### config.mk
export PLATFORM = asap7
export DESIGN_NAME = act_pipe
export DESIGN_NICKNAME = d
export VERILOG_FILES = /design/src/rtl/nn_pkg.sv /design/src/rtl/act_lane.sv /design/src/rtl/act_pipe.sv
export SDC_FILE = /design/constraint.sdc
export NUM_CORES = 1
export LEC_CHECK = 0
export ABC_CLOCK_PERIOD_IN_PS = 830
export BUFFER_PORTS_ARGS = -buffer_cell BUFx4_ASAP7_75t_R
export CAP_MARGIN = 20
export CORE_UTILIZATION = 45
export CORNER = TC
export DETAILED_ROUTE_END_ITERATION = 7
export PLACE_DENSITY = 0.64
export SYNTH_ARGS = -nofsm -noshare
export SYNTH_HDL_FRONTEND = slang
export SYNTH_SLANG_ARGS = --single-unit
### constraint.sdc
# times in ps, capacitances in fF
create_clock -name clk -period 830 [get_ports clk]
set_clock_uncertainty 20 [all_clocks]
set_input_delay 166 -clock clk [delete_from_list [all_inputs] [get_ports clk]]
set_output_delay 166 -clock clk [all_outputs]
set_load 1 [all_outputs]
### src/rtl/nn_pkg.sv
// Shared definitions for the dense-layer datapath: activation mode encodings
// and the default lane width.
package nn_pkg;

  typedef enum logic [1:0] {
    MODE_PASS  = 2'd0,
    MODE_RELU  = 2'd1,
    MODE_LEAKY = 2'd2,
    MODE_CLIP  = 2'd3
  } mode_e;

  localparam int unsigned DATA_W_DEF = 16;

endpackage

### src/rtl/act_lane.sv
// Combinational activation for one signed lane; flags lanes that the clamp
// forced to zero so the pipeline can accumulate sparsity statistics.
module act_lane
  import nn_pkg::*;
#(
  parameter int unsigned DATA_W     = DATA_W_DEF,
  parameter int unsigned LEAK_SHIFT = 3
) (
  input  logic signed [DATA_W-1:0] x,
  input  mode_e                    mode,
  input  logic signed [DATA_W-1:0] clip,
  output logic signed [DATA_W-1:0] y,
  output logic                     zeroed
);

  always_comb begin
    y      = x;
    zeroed = 1'b0;
    case (mode)
      MODE_PASS: ;
      MODE_RELU: begin
        if (x < 0) begin
          y      = '0;
          zeroed = 1'b1;
        end
      end
      MODE_LEAKY: begin
        if (x < 0) y = x >>> LEAK_SHIFT;
      end
      MODE_CLIP: begin
        // A negative ceiling clamps every lane, including x == 0.
        if ((clip < 0) || (x < 0)) begin
          y      = '0;
          zeroed = 1'b1;
        end else if (x > clip) begin
          y = clip;
        end
      end
      default: ;
    endcase
  end

endmodule

### src/rtl/act_pipe.sv
// Multi-lane activation stage: per-lane function into stage 1, output register
// in stage 2, full valid/ready backpressure and a saturating zeroed-lane count.
module act_pipe
  import nn_pkg::*;
#(
  parameter int unsigned DATA_W     = DATA_W_DEF,
  parameter int unsigned LANES      = 4,
  parameter int unsigned LEAK_SHIFT = 3,
  parameter int unsigned CNT_W      = 32
) (
  input  logic                    clk,
  input  logic                    reset,
  input  logic [LANES*DATA_W-1:0] in_data,
  input  logic [1:0]              in_mode,
  input  logic                    in_valid,
  output logic                    in_ready,
  input  logic [DATA_W-1:0]       cfg_clip,
  output logic [LANES*DATA_W-1:0] out_data,
  output logic                    out_valid,
  input  logic                    out_ready,
  input  logic                    stat_clear,
  output logic [CNT_W-1:0]        zero_cnt
);

  localparam int unsigned ZC_W = $clog2(LANES + 1);

  logic [LANES*DATA_W-1:0] lane_y;
  logic [LANES-1:0]        lane_zero;
  logic [LANES*DATA_W-1:0] s1_data;
  logic [LANES-1:0]        s1_zero;
  logic                    s1_valid;
  logic [ZC_W-1:0]         s1_pop;
  logic [ZC_W-1:0]         s2_zc;
  logic                    s1_ld;
  logic                    s2_ld;
  logic                    in_xfer;
  logic                    out_xfer;
  logic [CNT_W:0]          cnt_sum;

  for (genvar i = 0; i < LANES; i++) begin : g_lane
    act_lane #(
      .DATA_W     (DATA_W),
      .LEAK_SHIFT (LEAK_SHIFT)
    ) u_lane (
      .x      (in_data[i*DATA_W +: DATA_W]),
      .mode   (mode_e'(in_mode)),
      .clip   (cfg_clip),
      .y      (lane_y[i*DATA_W +: DATA_W]),
      .zeroed (lane_zero[i])
    );
  end

  assign s2_ld    = !out_valid || out_ready;
  assign s1_ld    = !s1_valid || s2_ld;
  assign in_ready = s1_ld;
  assign in_xfer  = in_valid && in_ready;
  assign out_xfer = out_valid && out_ready;

  always_comb begin
    s1_pop = '0;
    for (int unsigned i = 0; i < LANES; i++) begin
      s1_pop = s1_pop + ZC_W'(s1_zero[i]);
    end
  end

  // One extra bit catches the carry so saturation needs no separate compare.
  assign cnt_sum = {1'b0, zero_cnt} + (CNT_W+1)'(s2_zc);

  always_ff @(posedge clk or posedge reset) begin
    if (reset) begin
      s1_valid <= 1'b0;
      s1_data  <= '0;
      s1_zero  <= '0;
    end else if (s1_ld) begin
      s1_valid <= in_valid;
      if (in_xfer) begin
        s1_data <= lane_y;
        s1_zero <= lane_zero;
      end
    end
  end

  always_ff @(posedge clk or posedge reset) begin
    if (reset) begin
      out_valid <= 1'b0;
      out_data  <= '0;
      s2_zc     <= '0;
    end else if (s2_ld) begin
      out_valid <= s1_valid;
      if (s1_valid) begin
        out_data <= s1_data;
        s2_zc    <= s1_pop;
      end
    end
  end

  always_ff @(posedge clk or posedge reset) begin
    if (reset) begin
      zero_cnt <= '0;
    end else if (stat_clear) begin
      zero_cnt <= '0;
    end else if (out_xfer) begin
      zero_cnt <= cnt_sum[CNT_W] ? '1 : cnt_sum[CNT_W-1:0];
    end
  end

endmodule

==> impl_results.md, run 1 <==
* Status: finished clean
* CTS tree: done
* Routed WL at 5160 um
* Post-CTS Resized at 0
* GPL Wtd Cong at between 0.5 and 0.6
* Worst hold slack at roughly 39 ps
* RSZ-0062 raised after global routing: false
* Antenna Cells at 0
* Max transition margin at 9.04%
* Clock latency at the later pin of the worst-skew pair at 93 ps
* WL M3 at 2500 um
* First-pass GRT wire length at 7700 um
* Cells after synthesis at 1568
* HP Class: reg -> reg
* Sequential share of the synthesized area at between 30% and 40%
* Vias/cell at around 7.9
* Cell area after synthesis at 193 um2
* Number of global-route vias before repair at 13700
* CTS Hold Bufs at 0
* Fin Setup TNS at 0 ps
* Area grow syn2layout at 14.0%
* DR WL M4 at roughly 610 um
* I/O pins at 185
* Setup violators final at 0
* Yosys reg bits at roughly 170
* Final Cycle Share at 66.9%
* Initial Util at 45.6%
* CTS H-tree depth at 4
* Count of warnings emitted by yosys at 1
* Clk sinks at 169
* # rows at 76
* Final Slew Violations at 0
* Worst EP required at roughly 900 ps
* M2 wire length at ~1900 um
* Die width at between 20 and 25 um
* Power density over the cells at ~3400 mW/mm2
* Post-synth ARST share at between 90% and 100%
* DR WL/cell at 2.61 um
* Share of layout cells above drive strength 1 at approximately 32%
* Drt first-iter violations at 396
* Xor/xnor cell area share of the yosys netlist at about 3.8%
* ANT nets after route at 0
* CP arrival at 606 ps
* Adder-cell area share of the yosys netlist at less than 1%
* Vias at about 16000
* Cts bufs inserted at 17
* Fin. Hold Viols at 0
* GRT overflow at 0
* CP Launch Type: flip-flop
* Compound-Gate Fraction of Synth Area at 31.2%
* Critical path's top delay family: simple AND/OR/NAND/NOR gates
* Fin nets at 1904
* Peak VDD IR at about 1.2 mV
* CTS clk-pin slew, worst paths at around 18 ps
* Max-cap viol count at 0
* Die height at around 23 um
* Crit path buf inv count at 2
* Postcts setup bufs at 0
* GRT Total Usage at between 10% and 20%
* I/O Buffers at 184
* Filler cells at ~2400
* Top FF cell, synth: DFFASRHQNx1
* Setup crit end kind: flip-flop
* P_leak at 161 nW
* Core Box Area at 423 um2
* Worst-path cell with the longest stage delay: OR5x2
* Clock Path Buffers at 2
* Mean Syn Cell Area at approximately 0.12 um2
* Synth cell types at 47
* Maximum clock rate at 1800 MHz
* DRC at 0
* Worst slew pin tran at slightly below 300 ps
* Main combinational cell family by area after synthesis: compound AO/OA/AOI/OAI gates
* Simple-gate share of the synthesized area at between 20% and 30%
* HPWL after DPL at ~3600 um
* Min Tclk post-route at ~560 ps
* Clock root buffer: BUFx4
* Detailed-router iteration count before antenna repair at 4
* Die area at between 500 and 600 um2
* Largest net degree at the start of global routing at 86
* Critical path class: reg -> reg
* Slowest cell delay on critical path at between 70 and 80 ps
* Critical-path cell list: OR2x2, FAx1, INVx1, FAx1, INVx1, OR4x1, OR5x2, OR4x1, OR5x1, NOR2x1, AO21x1, AO32x2
* Worst-path maximum fanout at 11
==> cell type report <==
cell class / count / area [um2] / area share [%]
clock buffers: 21 / 4.16 / 1.89
clock inverters: 10 / 1.21 / 0.550
inverters: 228 / 10.0 / 4.55
multi-input cells: 1034 / 109 / 49.5
flip-flops and latches: 169 / 64.1 / 29.1
well taps: 152 / 4.43 / 2.02
tie cells: 169 / 7.39 / 3.36
repair buffers: 195 / 19.8 / 9.00
==> cell usage in the layout, fill, tap and decap left out, types with 27 or more instances in the layout <==
master,count
AO21x1,198
BUFx4,185
DFFASRHQNx1,169
AND2x2,41
OR3x1,97
XNOR2x2,31
AO221x1,27
AND3x1,122
TIEHIx1,169
INVx1,227
NAND2x1,96
OA21x2,144
OA211x2,58
==> final timing paths <==
kind                                          from                       end  slack (ps)  cells after the start
min                        s1_data[31]$_DFFE_PP0P_   s1_data[31]$_DFFE_PP0P_          39                      1
max                        zero_cnt[0]$_DFFE_PP0P_  zero_cnt[16]$_DFFE_PP0P_         275                     12
max reg2reg                zero_cnt[0]$_DFFE_PP0P_  zero_cnt[16]$_DFFE_PP0P_         275                     12
min reg2reg                s1_data[31]$_DFFE_PP0P_   s1_data[31]$_DFFE_PP0P_          39                      1
min in group asynchronous                    reset  zero_cnt[31]$_DFFE_PP0P_          81                      2
max in group asynchronous                    reset   s1_data[53]$_DFFE_PP0P_         536                      3
==> worst reg2reg max path, delay by kind of cell, from the launching register on <==
family / cells / stage delay (ps)
simple gates: 6 / 285
flops: 1 / 65
fa+ha+maj: 2 / 63
compound gates: 2 / 55
buf+inv: 2 / 47
==> where the power goes <==
part / leakage [nW] / switching, mW / internal [mW]
combinational: 124 / 0.136 / 0.143
sequential: 29.4 / 0.0156 / 0.248
clock: 7.43 / 0.101 / 0.110
total: 161 / 0.252 / 0.502
==> kinds of logic after synthesis <==
| kind of cell | Yosys count |
|---|---|
| compound gates | 537 |
| buf+inv | 364 |
| fa+ha+maj | 9 |
| other cells | 1 |
| flops | 169 |
| simple gates | 442 |
| xor+xnor | 46 |
==> cell usage after synthesis (4+ instances only) <==
cell / n / area share (%)
OA31x2: 25 / 2.8
NAND2x1: 96 / 4.4
AO32x1: 4 / 0.24
OR2x2: 19 / 0.86
INVx1: 228 / 5.2
XOR2x2: 15 / 1.2
AND4x1: 10 / 0.53
OAI21x1: 19 / 1.1
AND3x1: 122 / 5.5
AO221x1: 27 / 2.0
BUFx2: 135 / 5.1
AND2x2: 41 / 1.9
AO32x2: 4 / 0.27
AO211x2: 4 / 0.48
OA21x2: 144 / 7.6
AO22x1: 25 / 1.7
MAJx2: 6 / 0.41
DFFASRHQNx1: 169 / 33
NOR2x1: 20 / 0.91
OA211x2: 58 / 3.5
AO21x1: 198 / 9.0
XNOR2x2: 31 / 2.6
OR4x1: 26 / 1.4
AOI211x1: 6 / 0.54
AOI21x1: 5 / 0.30
OR3x1: 97 / 4.4
==> sequential cells by signal, summed over array words and instances (netlist names) <==
name and flops:
s1_valid 1, s1_zero 4, out_data 64, out_valid 1, s1_data 64, zero_cnt 32, s2_zc 3
==> stage by stage <==
stage / total power [mW] / utilization [%] / std cells / cell area [um2] / setup WS, ps
floorplan: 0.473 / - / 1736 / 200 / 184
global placement: 0.547 / 50.7 / 1947 / 215 / 262
detailed placement: 0.548 / 50.7 / 1947 / 215 / 258
CTS: 0.759 / 52.0 / 1978 / 220 / 277
global route: 0.782 / 52.0 / 1978 / 220 / 258
finish: 0.754 / 52.0 / 1978 / 220 / 275
==> layer usage <==
metal  share of wire [%]  up-vias  global-route usage (%)
M1                     -     5732                       -
M2                    36     8556                    27.7
M3                    49     1108                    23.8
M4                    12      152                    4.20
M5                   3.3        4                    3.44
M6                 0.078        0                       0
M7                     0        -                       0
No activity file was read; power rests on OpenSTA's default activity.
==> inputs of run 2 (changes only) <==
--- a/config.mk
+++ b/config.mk
@@ -5,13 +5,13 @@
 export SDC_FILE = /design/constraint.sdc
 export NUM_CORES = 1
 export LEC_CHECK = 0
-export ABC_CLOCK_PERIOD_IN_PS = 830
+export ABC_CLOCK_PERIOD_IN_PS = 510
 export BUFFER_PORTS_ARGS = -buffer_cell BUFx4_ASAP7_75t_R
 export CAP_MARGIN = 20
 export CORE_UTILIZATION = 45
 export CORNER = TC
 export DETAILED_ROUTE_END_ITERATION = 7
-export PLACE_DENSITY = 0.64
+export PLACE_DENSITY = 0.67
 export SYNTH_ARGS = -nofsm -noshare
 export SYNTH_HDL_FRONTEND = slang
 export SYNTH_SLANG_ARGS = --single-unit
==> constraint.sdc (replaced) <==
# times in ps, capacitances in fF
create_clock -name clk -period 510 [get_ports clk]
set_clock_uncertainty 20 [all_clocks]
set_input_delay 102 -clock clk [delete_from_list [all_inputs] [get_ports clk]]
set_output_delay 102 -clock clk [all_outputs]
set_load 1 [all_outputs]
==> impl_results.md, run 2 (synthesis gave the netlist of run 1 again) <==
* Vias at 15900 (+2.3%)
* Hold EP: out_valid$_DFFE_PP0P_
* Setup violators final at 0 (unchanged)
* Power density over the cells at 5510 mW/mm2 (+61%)
* Antenna Cells at 0 (unchanged)
* # rows at 76 (unchanged)
* Critical path class: reg -> reg
* I/O pins at 185 (unchanged)
* Worst hold slack at 15.1 ps (-24.1 ps)
* I/O Buffers at 184 (unchanged)
* Top flop regs: out_data (64), s1_data (64), zero_cnt (32)
* Placed insts at 1970 (+1.2%)
* Number of global-route vias before repair at 14100 (+2.7%)
* Clock Path Buffers at 2 (unchanged)
* Die height at 22.7 um (unchanged)
* Cts bufs inserted at 17 (unchanged)
* Final Cycle Share at 99.0% (+32 points)
* GPL Wtd Cong at 0.574 (about the same)
* Critical R2R Launch: zero_cnt[0]$_DFFE_PP0P_
* Worst hold path depth at 2 (+1)
* Detailed-router iteration count before antenna repair at 4 (unchanged)
* DRC at 0 (unchanged)
* HP Start: out_ready
* Routed WL at 5160 um (about the same)
* Share of layout cells above drive strength 1 at 33.5% (+1.2 points)
* HP Class: in -> reg
* HPWL after DPL at 3620 um (+1.6%)
* CTS H-tree depth at 4 (unchanged)
* ANT nets after route at 0 (unchanged)
* Min Tclk post-route at 505 ps (-50.2 ps)
* Drt first-iter violations at 374 (-5.6%)
* DR WL/cell at 2.57 um (-1.6%)
* RSZ-0062 raised after global routing: true
* P_leak at 166 nW (+3.2%)
* Clk sinks at 169 (unchanged)
* Maximum clock rate at 1980 MHz (+9.9%)
* Most frequent cells in the layout: 227 x INVx1, 198 x AO21x1, 185 x BUFx4, 169 x DFFASRHQNx1, 169 x TIEHIx1
* Area grow syn2layout at 15.5%
* RR Endpoint: zero_cnt[8]$_DFFE_PP0P_
* Peak VDD IR at 2.00 mV (+60%)
* Non-Filler Instances at 2010 (+1.6%)
* Pre-CTS setup slack at -20.7 ps (-279 ps)
* CP Launch Type: flip-flop
* Clock latency at the later pin of the worst-skew pair at 94 ps (about the same)
* Die width at 22.7 um (unchanged)
* Final Slew Violations at 0 (unchanged)
* Clock root buffer: BUFx4
* Worst EP required at 561 ps (-320 ps)
* CTS tree: done
* Status: finished clean
* Die area at 516 um2 (unchanged)
* R2R depth at 12 (unchanged)
* CP arrival at 556 ps (-50 ps)
* Worst-path maximum fanout at 5 (-6)
* Max-cap viol count at 0 (unchanged)
* Setup crit end kind: flip-flop
* Reg-to-reg slack, setup at 5 ps (-270 ps)
* Most common cell after layout, fill and taps aside: INVx1
* Initial Util at 45.6% (unchanged)
* GRT Total Usage at 12.1% (+0.026 points)
* Core Box Area at 423 um2 (unchanged)
* Max transition margin at 21.2% (+12 points)
* Min setup slack post-route at 5.07 ps (-270 ps)
* Largest net degree at the start of global routing at 112 (+30%)
* Worst slew pin tran at 252 ps (-38.9 ps)
* Fin nets at 1935 (+1.6%)
* First-pass GRT wire length at 7750 um (+0.53%)
* Fin. Hold Viols at 0 (unchanged)
* CTS clk-pin slew, worst paths at 17 ps (about the same)
* GRT overflow at 0 (unchanged)
* Vias/cell at 7.91 (+0.67%)
## run 2: changes by cell type in the layout (fill, tap and decap cells not counted), sizes merged
cell and change:
BUF +32, CKINVDC -1, NOR2 +1
## run 2: critical path, cell delays in order, from the launching register on
cell and delay, ps:
DFFASRHQNx1 62, OR2x2 30, FAx1 22, INVx1 20, FAx1 30, INVx1 24, OR4x1 45, OR5x2 51
OR4x1 42, OR5x1 63, NOR2x1 30, AO21x1 23, AO22x2 21
## run 2: how the worst max path moves through the flow
stage,from,slack (ps),depth (start not counted),end
floorplan,zero_cnt[0]$_DFFE_PP0P_,-8,13,zero_cnt[19]$_DFFE_PP0P_
global placement,zero_cnt[0]$_DFFE_PP0P_,-16,12,zero_cnt[19]$_DFFE_PP0P_
detailed placement,zero_cnt[0]$_DFFE_PP0P_,-21,12,zero_cnt[19]$_DFFE_PP0P_
CTS,zero_cnt[0]$_DFFE_PP0P_,8,12,zero_cnt[8]$_DFFE_PP0P_
global route,s2_zc[0]$_DFFE_PP0P_,-5,12,zero_cnt[8]$_DFFE_PP0P_
finish,zero_cnt[0]$_DFFE_PP0P_,5,12,zero_cnt[8]$_DFFE_PP0P_
## run 2: what timing repair did
| action | CTS | global route |
|---|---|---|
| hold buffers | 0 | 1 |
| hold endpoints to repair | 0 | 1 |
| setup endpoints to repair | 11 | 14 |
| resized for setup | 1 | 0 |
| pin swaps | 4 | 8 |
| gates cloned | 1 | 0 |
| setup buffers | 2 | 4 |
## run 2: stage by stage
step                      util, %  setup TNS, ps  instance area [um2]  total power [mW]
after CTS                    52.5              0                  222              1.23
after global routing         52.6          -22.6                  223              1.27
final                        52.6              0                  223              1.23
after detailed placement     51.3           -197                  217             0.899
after floorplan                 -          -26.0                  200             0.769
after global placement       51.3           -139                  217             0.895
## run 2: area by class of cell
type / count / area (um2)
clock buffer: 23 / 4.24
inverter: 228 / 10.0
tap: 152 / 4.43
timing repair buffer: 225 / 22.9
tie: 169 / 7.39
fill: 2354 / 200
clock inverter: 9 / 0.773
multi-input combinational: 1035 / 109
sequential: 169 / 64.1
## run 2: power by group
part,total (mW),internal (mW),switching [mW]
Sequential,0.429,0.404,0.0253
Combinational,0.465,0.240,0.224
Clock,0.333,0.177,0.156
Total,1.23,0.821,0.406
## run 2: routing by layer
metal	up-vias	routed length (um)	GRT usage (%)
M5	0	201	3.78
M3	1143	2480	23.8
M7	-	0	0
M1	5797	-	-
M2	8821	1870	27.7
M6	0	0	0
M4	148	596	3.96
